[config.mk]
export PLATFORM = ihp-sg13g2
export DESIGN_NAME = dmem_arbiter_flat
export DESIGN_NICKNAME = d
export VERILOG_FILES = /design/src/rtl/dmem_arbiter_if.sv /design/src/rtl/dmem_arbiter.sv /design/src/flat_wrapper.sv
export SDC_FILE = /design/constraint.sdc
export NUM_CORES = 1
export LEC_CHECK = 0
export BUFFER_PORTS_ARGS = -buffer_cell sg13g2_buf_4
export CORE_MARGIN = 17
export CORE_UTILIZATION = 30
export CTS_CLUSTER_SIZE = 7
export DETAILED_ROUTE_END_ITERATION = 10
export PLACE_DENSITY = 0.7
export SETUP_SLACK_MARGIN = 0.4
export SLEW_MARGIN = 20
export SYNTH_ARGS = -nofsm -noshare
export SYNTH_HDL_FRONTEND = slang
export SYNTH_SLANG_ARGS = --single-unit
[constraint.sdc]
create_clock -name clk -period 2 [get_ports clk]
set_clock_uncertainty 0.15 [all_clocks]
set_input_delay 0.2 -clock clk [delete_from_list [all_inputs] [get_ports clk]]
set_output_delay 0.2 -clock clk [all_outputs]
set_load 0.02 [all_outputs]
[src/rtl/dmem_arbiter_if.sv]
// Request/response bus between one data-memory master and the arbiter.
interface dmem_arbiter_if #(
    parameter int ADDR_W = 32,
    parameter int DATA_W = 32
);
    logic              req;
    logic              we;
    logic [ADDR_W-1:0] addr;
    logic [DATA_W-1:0] wdata;
    logic [2:0]        memop;
    logic              gnt;
    logic              rvalid;
    logic [DATA_W-1:0] rdata;

    modport master (output req, we, addr, wdata, memop, input gnt, rvalid, rdata);
    modport slave  (input req, we, addr, wdata, memop, output gnt, rvalid, rdata);
endinterface

[src/rtl/dmem_arbiter.sv]
// Shares one data-memory port between the core (default priority) and a
// secondary master that is guaranteed a grant after MAX_WAIT denied cycles.
module dmem_arbiter #(
    parameter int ADDR_W   = 32,
    parameter int DATA_W   = 32,
    parameter int MAX_WAIT = 4
) (
    input  logic              clk,
    input  logic              reset,
    dmem_arbiter_if.slave     c,
    dmem_arbiter_if.slave     d,
    output logic [ADDR_W-1:0] mem_addr,
    output logic [DATA_W-1:0] mem_wdata,
    output logic [2:0]        mem_memop,
    output logic              mem_we,
    output logic              mem_re,
    input  logic [DATA_W-1:0] mem_rdata
);
    typedef enum logic {P_CORE, P_SEC} prio_e;

    localparam logic [3:0] WAIT_LIM = 4'(MAX_WAIT);

    prio_e             state_q, state_d;
    logic [3:0]        wait_q, wait_d, wait_inc;
    logic              c_rvalid_q, c_rvalid_d, d_rvalid_q, d_rvalid_d;
    logic [DATA_W-1:0] c_rdata_q, c_rdata_d, d_rdata_q, d_rdata_d;
    logic              c_gnt, d_gnt;

    assign wait_inc = wait_q + 4'd1;

    always_comb begin
        c_gnt = 1'b0;
        d_gnt = 1'b0;
        // Grants are forced low while reset is held so memory sees no access.
        if (!reset) begin
            case (state_q)
                P_CORE: begin
                    if (c.req)      c_gnt = 1'b1;
                    else if (d.req) d_gnt = 1'b1;
                end
                default: begin
                    if (d.req)      d_gnt = 1'b1;
                    else if (c.req) c_gnt = 1'b1;
                end
            endcase
        end
    end

    always_comb begin
        wait_d  = wait_q;
        state_d = state_q;
        if (d_gnt || !d.req)       wait_d = 4'd0;
        else if (wait_q < WAIT_LIM) wait_d = wait_inc;

        case (state_q)
            P_CORE: if (d.req && !d_gnt && wait_inc == WAIT_LIM) state_d = P_SEC;
            default: if (d_gnt || !d.req) state_d = P_CORE;
        endcase
    end

    always_comb begin
        mem_addr  = '0;
        mem_wdata = '0;
        mem_memop = 3'b000;
        mem_we    = 1'b0;
        mem_re    = 1'b0;
        if (c_gnt) begin
            mem_addr  = c.addr;
            mem_wdata = c.wdata;
            mem_memop = c.memop;
            mem_we    = c.we;
            mem_re    = !c.we;
        end else if (d_gnt) begin
            mem_addr  = d.addr;
            mem_wdata = d.wdata;
            mem_memop = d.memop;
            mem_we    = d.we;
            mem_re    = !d.we;
        end
    end

    // Read data is captured at the grant edge; rdata holds until the next read.
    always_comb begin
        c_rvalid_d = c_gnt && !c.we;
        d_rvalid_d = d_gnt && !d.we;
        c_rdata_d  = c_rvalid_d ? mem_rdata : c_rdata_q;
        d_rdata_d  = d_rvalid_d ? mem_rdata : d_rdata_q;
    end

    always_ff @(posedge clk or posedge reset) begin
        if (reset) begin
            state_q    <= P_CORE;
            wait_q     <= 4'd0;
            c_rvalid_q <= 1'b0;
            d_rvalid_q <= 1'b0;
            c_rdata_q  <= '0;
            d_rdata_q  <= '0;
        end else begin
            state_q    <= state_d;
            wait_q     <= wait_d;
            c_rvalid_q <= c_rvalid_d;
            d_rvalid_q <= d_rvalid_d;
            c_rdata_q  <= c_rdata_d;
            d_rdata_q  <= d_rdata_d;
        end
    end

    assign c.gnt    = c_gnt;
    assign d.gnt    = d_gnt;
    assign c.rvalid = c_rvalid_q;
    assign d.rvalid = d_rvalid_q;
    assign c.rdata  = c_rdata_q;
    assign d.rdata  = d_rdata_q;
endmodule
[src/flat_wrapper.sv]
// flat-port wrapper written by rule: the top's interface ports become plain ports
module dmem_arbiter_flat 
#(
    parameter int ADDR_W   = 32,
    parameter int DATA_W   = 32,
    parameter int MAX_WAIT = 4
)
  (clk, reset, mem_addr, mem_wdata, mem_memop, mem_we, mem_re, mem_rdata, c_req, c_we, c_addr, c_wdata, c_memop, c_gnt, c_rvalid, c_rdata, d_req, d_we, d_addr, d_wdata, d_memop, d_gnt, d_rvalid, d_rdata);
  dmem_arbiter_if #(.ADDR_W(ADDR_W), .DATA_W(DATA_W)) c_i ();
  dmem_arbiter_if #(.ADDR_W(ADDR_W), .DATA_W(DATA_W)) d_i ();
  input  logic clk;
  input  logic reset;
  output logic [ADDR_W-1:0] mem_addr;
  output logic [DATA_W-1:0] mem_wdata;
  output logic [2:0] mem_memop;
  output logic mem_we;
  output logic mem_re;
  input  logic [DATA_W-1:0] mem_rdata;
  input wire logic [$bits(c_i.req)-1:0] c_req;
  input wire logic [$bits(c_i.we)-1:0] c_we;
  input wire logic [$bits(c_i.addr)-1:0] c_addr;
  input wire logic [$bits(c_i.wdata)-1:0] c_wdata;
  input wire logic [$bits(c_i.memop)-1:0] c_memop;
  output wire logic [$bits(c_i.gnt)-1:0] c_gnt;
  output wire logic [$bits(c_i.rvalid)-1:0] c_rvalid;
  output wire logic [$bits(c_i.rdata)-1:0] c_rdata;
  input wire logic [$bits(d_i.req)-1:0] d_req;
  input wire logic [$bits(d_i.we)-1:0] d_we;
  input wire logic [$bits(d_i.addr)-1:0] d_addr;
  input wire logic [$bits(d_i.wdata)-1:0] d_wdata;
  input wire logic [$bits(d_i.memop)-1:0] d_memop;
  output wire logic [$bits(d_i.gnt)-1:0] d_gnt;
  output wire logic [$bits(d_i.rvalid)-1:0] d_rvalid;
  output wire logic [$bits(d_i.rdata)-1:0] d_rdata;
  assign c_i.req = c_req;
  assign c_i.we = c_we;
  assign c_i.addr = c_addr;
  assign c_i.wdata = c_wdata;
  assign c_i.memop = c_memop;
  assign c_gnt = c_i.gnt;
  assign c_rvalid = c_i.rvalid;
  assign c_rdata = c_i.rdata;
  assign d_i.req = d_req;
  assign d_i.we = d_we;
  assign d_i.addr = d_addr;
  assign d_i.wdata = d_wdata;
  assign d_i.memop = d_memop;
  assign d_gnt = d_i.gnt;
  assign d_rvalid = d_i.rvalid;
  assign d_rdata = d_i.rdata;
  dmem_arbiter #(.ADDR_W(ADDR_W), .DATA_W(DATA_W), .MAX_WAIT(MAX_WAIT)) u_core (.clk(clk), .reset(reset), .c(c_i), .d(d_i), .mem_addr(mem_addr), .mem_wdata(mem_wdata), .mem_memop(mem_memop), .mem_we(mem_we), .mem_re(mem_re), .mem_rdata(mem_rdata));
endmodule
==> results of run 1 <==
==> cell usage after synthesis, types with 3 or more instances <==
master,instances
and2_1,3
o21ai_1,69
a21oi_1,3
buf_4,8
inv_1,73
nand3_1,69
buf_2,9
dfrbpq_1,71
buf_8,8
nor2_1,5
mux2_1,64
buf_1,5
==> per-layer routing <==
layer	global-route usage	vias up	routed length, um
Metal5	0	-	0
Metal3	0.1731	68	13260
Metal2	0.2110	1985	11770
Metal1	-	2189	-
Metal4	0.0006417	0	410
==> timing repair <==
item,CTS,global route
resized for setup,25,8
cloned,0,0
endpoints found under the setup margin,57,53
hold buffers,32,0
hold endpoints to repair,64,0
pin swaps,7,9
setup buffers,5,4
==> worst reg2reg max path, stage delays in order (launching register included) <==
cell and delay, ns:
dfrbpq_2 0.19, and2_1 0.08, buf_1 0.06, buf_1 0.07, nor3_2 0.17, buf_2 0.19
buf_1 0.25, mux2_1 0.21
==> cell type report <==
class	count	area, um2	share of cell area
sequential	71	3480	0.2664
inverter	73	399.2	0.03056
timing repair buffer	410	5752	0.4403
clock buffer	17	749.3	0.05736
multi-input combinational	223	2635	0.2017
clock inverter	9	48.99	0.003750
==> worst max-delay path by stage <==
stage / from / to / slack, ns
2_1_floorplan: reset / mem_memop[0] / 0.81
3_3_place_gp: d_req / mem_addr[11] / 0.42
3_5_place_dp: d_req / mem_addr[0] / 0.38
4_1_cts: u_core.state_q / mem_addr[10] / 0.40
5_1_grt: u_core.state_q / mem_memop[1] / 0.35
6_report: u_core.state_q / mem_memop[1] / 0.42
==> stage by stage <==
| step | instance area [um2] | power, mW | hold WS (ns) | setup slack [ns] |
|---|---|---|---|---|
| after floorplan | 7014 | 2.829 | 0.1125 | 0.8095 |
| after global placement | 11510 | 3.528 | 0.1242 | 0.4206 |
| after detailed placement | 11520 | 3.549 | 0.1284 | 0.3826 |
| after CTS | 12970 | 5.317 | 0.009261 | 0.3972 |
| after global routing | 13060 | 5.499 | 0.05250 | 0.3474 |
| final | 13060 | 5.321 | 0.01788 | 0.4200 |
==> flip-flops by register name, summed over array words and instances, names as in the netlist <==
name,flops
u_core.c.rdata,32
u_core.d.rdata,32
u_core.wait_q,4
u_core.c.rvalid,1
u_core.d.rvalid,1
u_core.state_q,1
==> cells by family (layout without fill, tap and decap cells) <==
logic type      Yosys count  after routing  synth area share
compound gates           73             73           0.09495
mux                      64             64            0.1656
xor+xnor                  1              1          0.002070
flops                    71             71            0.4960
buf+inv                 105            509            0.1299
simple gates             85             85            0.1115
==> report_power, final <==
part | total [mW] | switching (mW) | internal (mW)
Sequential | 2.37 | 0.111 | 2.25
Clock | 1.71 | 0.499 | 1.21
Combinational | 1.25 | 0.534 | 0.714
==> out/qor.txt, run 1 <==
Req. time, crit path: 1.65 ns
Die height: 186.9 um
Overall routing resource usage: 0.09535
TritonCTS clock tree: done
Leakage: 746.9 nW
Number of filler cells placed in the layout: 1095
# Taps: 0
Post-Syn Instances: 399
CP Cell Sequence: and2_1 -> or2_2 -> buf_8 -> buf_16 -> buf_16 -> o21ai_1 -> buf_4
Syn. warnings: 1
Cell count after placement: 736
Htree depth: 4
Slowest-stage cell, CP: dfrbpq_2
Relative slew slack: 0.9040
Die extent in x: 186.9 um
Crit path max-delay family: buffers and inverters
Antenna viol nets, final: 0
Min cycle time layout: 1.580 ns
Max-fanout violation count: 1
Commonest non-fill, non-tap cell in the layout: buf_4
Diodes inserted: 0
DRC violations left: 0
Min-Delay Path Class: in2reg
Initial antenna violation count: 0
Worst skew pair latency: 0.28 ns
Slew @ Worst Pin: 0.2406 ns
Hold worst-path end: u_core.wait_q[1]
Vias: 4242
Final GP Congestion: 0.6707
DRC marker count from the first detailed-route iteration: 225
Number of global-route vias before repair: 4735
Final Hold Fails: 0
Via density: 5.283
Sinks on Clock Net: 71
#FFs+latches synth: 71
Commonest cells after routing, fill and taps aside: 312 x buf_4, 81 x inv_1, 70 x dfrbpq_1
Max-capacitance violation count: 0
Reg2Reg Launch Point: u_core.state_q
Port buffer count: 308
Status: complete, but fails checks
Worst r2r path cells: 7
Crit-path max FO: 8
Row count: 39
Highest clock rate: 632.9 MHz
Dpl hpwl: 20760 um
Post-Syn Nets: 571
Area grow syn2layout: 86.29%
R2r endpoint: u_core.c.rdata[5]
Crit-path max cell delay: 0.19 ns
CP Capture Type: primary output
Setup TNS: 0 ns
Clk buf depth: 2
Synth Flop Type: dfrbpq_1
Nets: 968
Final number of setup-violating endpoints: 0
Hold depth: 3
Cell variety after synth: 20
First-pass GRT wire length: 36530 um
Largest net degree at the start of global routing: 17
IO Count: 309
Crit path kind: reg2out
Finished Layout Cells: 803
Seq/Total Area, Yosys: 0.4960
Synth top area share: 0.4960
Most common cell on crit path: buf_16
Final WL: 25440 um
Pwr/cell area: 407.3 nW/um2
Leading post-synthesis cells by cell area: dfrbpq_1 50%, mux2_1 17%, nand3_1 8.9%
Synthesized area: 7013 um2
Final Util: 0.5824
Final-report max-slew violation count: 0
CTS Buf Count: 17
Failing checks: fanout limit
Grt ovf: 0
Crit path depth: 7
CP Launch Type: flop
Reg clk slew, reported paths: 0.03 ns
DR pass1 iterations: 4
Initial core utilization: 0.3126
Synth area leader: dfrbpq_1
Layout cell share with drive strength beyond 1: 0.4508
Syn avg cell area: 17.58 um2
Root Driver: buf_8
Peak supply drop: 3090 uV
Tcrit/Tclk final: 0.7900
Die Area: 34930 um2
Core footprint: 22430 um2
Arrival time worst endpoint: 1.23 ns
R2R setup slack: 0.52 ns
RSZ-0062 raised after global routing: yes
Hold_sp: d_req
Crit path buffers/inverters: 4
Wire length per cell: 31.68 um
No activity file was read; power rests on OpenSTA's default activity.
==> inputs of run 2 (changes only) <==
--- a/config.mk
+++ b/config.mk
@@ -10,7 +10,7 @@
 export CORE_UTILIZATION = 30
 export CTS_CLUSTER_SIZE = 7
 export DETAILED_ROUTE_END_ITERATION = 10
-export PLACE_DENSITY = 0.7
+export PLACE_DENSITY = 0.72
 export SETUP_SLACK_MARGIN = 0.4
 export SLEW_MARGIN = 20
 export SYNTH_ARGS = -nofsm -noshare
==> constraint.sdc (replaced) <==
create_clock -name clk -period 1.39 [get_ports clk]
set_clock_uncertainty 0.15 [all_clocks]
set_input_delay 0.139 -clock clk [delete_from_list [all_inputs] [get_ports clk]]
set_output_delay 0.139 -clock clk [all_outputs]
set_load 0.02 [all_outputs]
==> out/qor.txt, run 2 (synthesis results as in run 1) <==
Slew @ Worst Pin: 0.2317 ns (-0.008949 ns)
TritonCTS clock tree: done
Htree depth: 4 (unchanged)
Reg2Reg Launch Point: u_core.state_q
Leakage: 713.2 nW (-4.5%)
Antenna viol nets, final: 0 (unchanged)
Crit path from: u_core.state_q
DRC marker count from the first detailed-route iteration: 209 (-7.1%)
Tcrit/Tclk final: 1.083
Failing checks: fanout limit, setup timing
Reg clk slew, reported paths: 0.03 ns (about the same)
Area grow syn2layout: 101.1%
Initial antenna violation count: 0 (unchanged)
Cell area after layout: 14100 um2 (+7.9%)
Final WL: 25730 um (+1.1%)
CP Capture Type: primary output
Crit path buffers/inverters: 3 (-1)
Min-Delay Path Class: in2async
DR pass1 iterations: 4 (unchanged)
Nets: 993 (+2.6%)
Peak supply drop: 11940 uV (+290%)
Root Driver: buf_8
Min cycle time layout: 1.506 ns
Port buffer count: 308 (unchanged)
Final Worst Setup Slack: -0.1157 ns (-0.5357 ns)
Post-Place Worst Slack: -0.01275 ns (-0.3954 ns)
Arrival time worst endpoint: 1.22 ns (about the same)
Crit path kind: reg2out
Row count: 39 (unchanged)
Die extent in x: 186.9 um (unchanged)
CP Launch Type: flop
Commonest non-fill, non-tap cell in the layout: buf_4
Number of global-route vias before repair: 4794 (+1.2%)
First-pass GRT wire length: 36910 um (+1.1%)
Pwr/cell area: 551.1 nW/um2 (+35%)
CTS Buf Count: 17 (unchanged)
Crit-path max cell delay: 0.19 ns (about the same)
Overall routing resource usage: 0.09608 (+0.0007369)
Slowest-stage cell, CP: dfrbpq_2
Status: complete, but fails checks
Max-fanout violation count: 1 (unchanged)
Grt ovf: 0 (unchanged)
Layout cell share with drive strength beyond 1: 0.4807 (+0.02987)
DRC violations left: 0 (unchanged)
Crit path max-delay family: buffers and inverters
Final number of setup-violating endpoints: 97 (+97)
RSZ-0062 raised after global routing: yes
Die height: 186.9 um (unchanged)
Commonest cells after routing, fill and taps aside: 308 x buf_4, 80 x inv_1, 70 x dfrbpq_1
Dpl hpwl: 20210 um (-2.7%)
Final-report max-slew violation count: 0 (unchanged)
Clk buf depth: 2 (unchanged)
Largest net degree at the start of global routing: 17 (unchanged)
Initial core utilization: 0.3126 (unchanged)
Final GP Congestion: 0.6501 (-3.1%)
Worst skew pair latency: 0.29 ns (about the same)
Relative slew slack: 0.9076 (+0.003569)
Final Hold Fails: 0 (unchanged)
Crit-path max FO: 8 (unchanged)
CP Cell Sequence: and2_1 -> or2_2 -> buf_2 -> buf_8 -> o21ai_1 -> buf_4
Diodes inserted: 0 (unchanged)
Die Area: 34930 um2 (unchanged)
Highest clock rate: 664.2 MHz
# Taps: 0 (unchanged)
IO Count: 309 (unchanged)
Power consumption: 7.772 mW (+46%)
Sinks on Clock Net: 71 (unchanged)
Via density: 5.182 (-1.9%)
Dpl cell area: 11610 um2 (+0.80%)
Vias: 4291 (+1.2%)
Wire length per cell: 31.08 um (-1.9%)
Max-capacitance violation count: 0 (unchanged)
Req. time, crit path: 1.10 ns (-0.55 ns)
Core footprint: 22430 um2 (unchanged)
## run 2: layout make-up
type | instances | area [um2]
sequential | 71 | 3480
fill | 1017 | 8330
multi-input combinational | 223 | 2636
timing repair buffer | 435 | 6782
inverter | 73 | 404.6
clock inverter | 9 | 48.99
clock buffer | 17 | 749.3
## run 2: final timing paths
kind | to | slack [ns] | cells past startpoint
worst max-delay path | mem_wdata[10] | -0.12 | 6
worst min-delay path | u_core.c.rdata[4] | 0.01 | 3
worst max register to register | u_core.d.rdata[12] | -0.08 | 12
worst min register to register | u_core.wait_q[2] | 0.14 | 2
max in group asynchronous | u_core.wait_q[2] | 0.63 | 3
min in group clk | u_core.wait_q[0] | 0.02 | 4
## run 2: repair_timing
action                                 4_1_cts  5_1_grt
resized for setup                           73       26
setup buffers                               17       12
hold buffers                                34        0
setup endpoints to repair                  134      142
endpoints found under the hold margin       74        0
pin swaps                                   13       10
## run 2: stage by stage
step / util / std cells / hold slack (ns) / TNS [ns]
final: 0.6287 / 828 / 0.01361 / -4.488
after floorplan: - / 399 / 0.1125 / 0
after CTS: 0.6118 / 816 / 0.01147 / -4.648
after detailed placement: 0.5177 / 739 / 0.1299 / -0.03225
after global routing: 0.6287 / 828 / 0.009074 / -11.06
after global placement: 0.5174 / 738 / 0.1226 / 0
## run 2: routing by layer
layer   part of all wire  global-route usage  wire (um)
Metal3              0.48              0.1646      12330
Metal5                 0                   0          0
Metal4             0.015            0.001155        393
Metal2              0.51              0.2246      13010
## run 2: tightest hold or removal path, cell delays in order
cell   delay, ns
buf_4       0.07
inv_4       0.05
buf_8       0.09
## run 2: report_power, final
part | total, mW | internal (mW) | switching (mW)
registers | 3.41 | 3.24 | 0.165
logic | 1.90 | 1.12 | 0.780
clock network | 2.46 | 1.74 | 0.719
total | 7.77 | 6.11 | 1.66
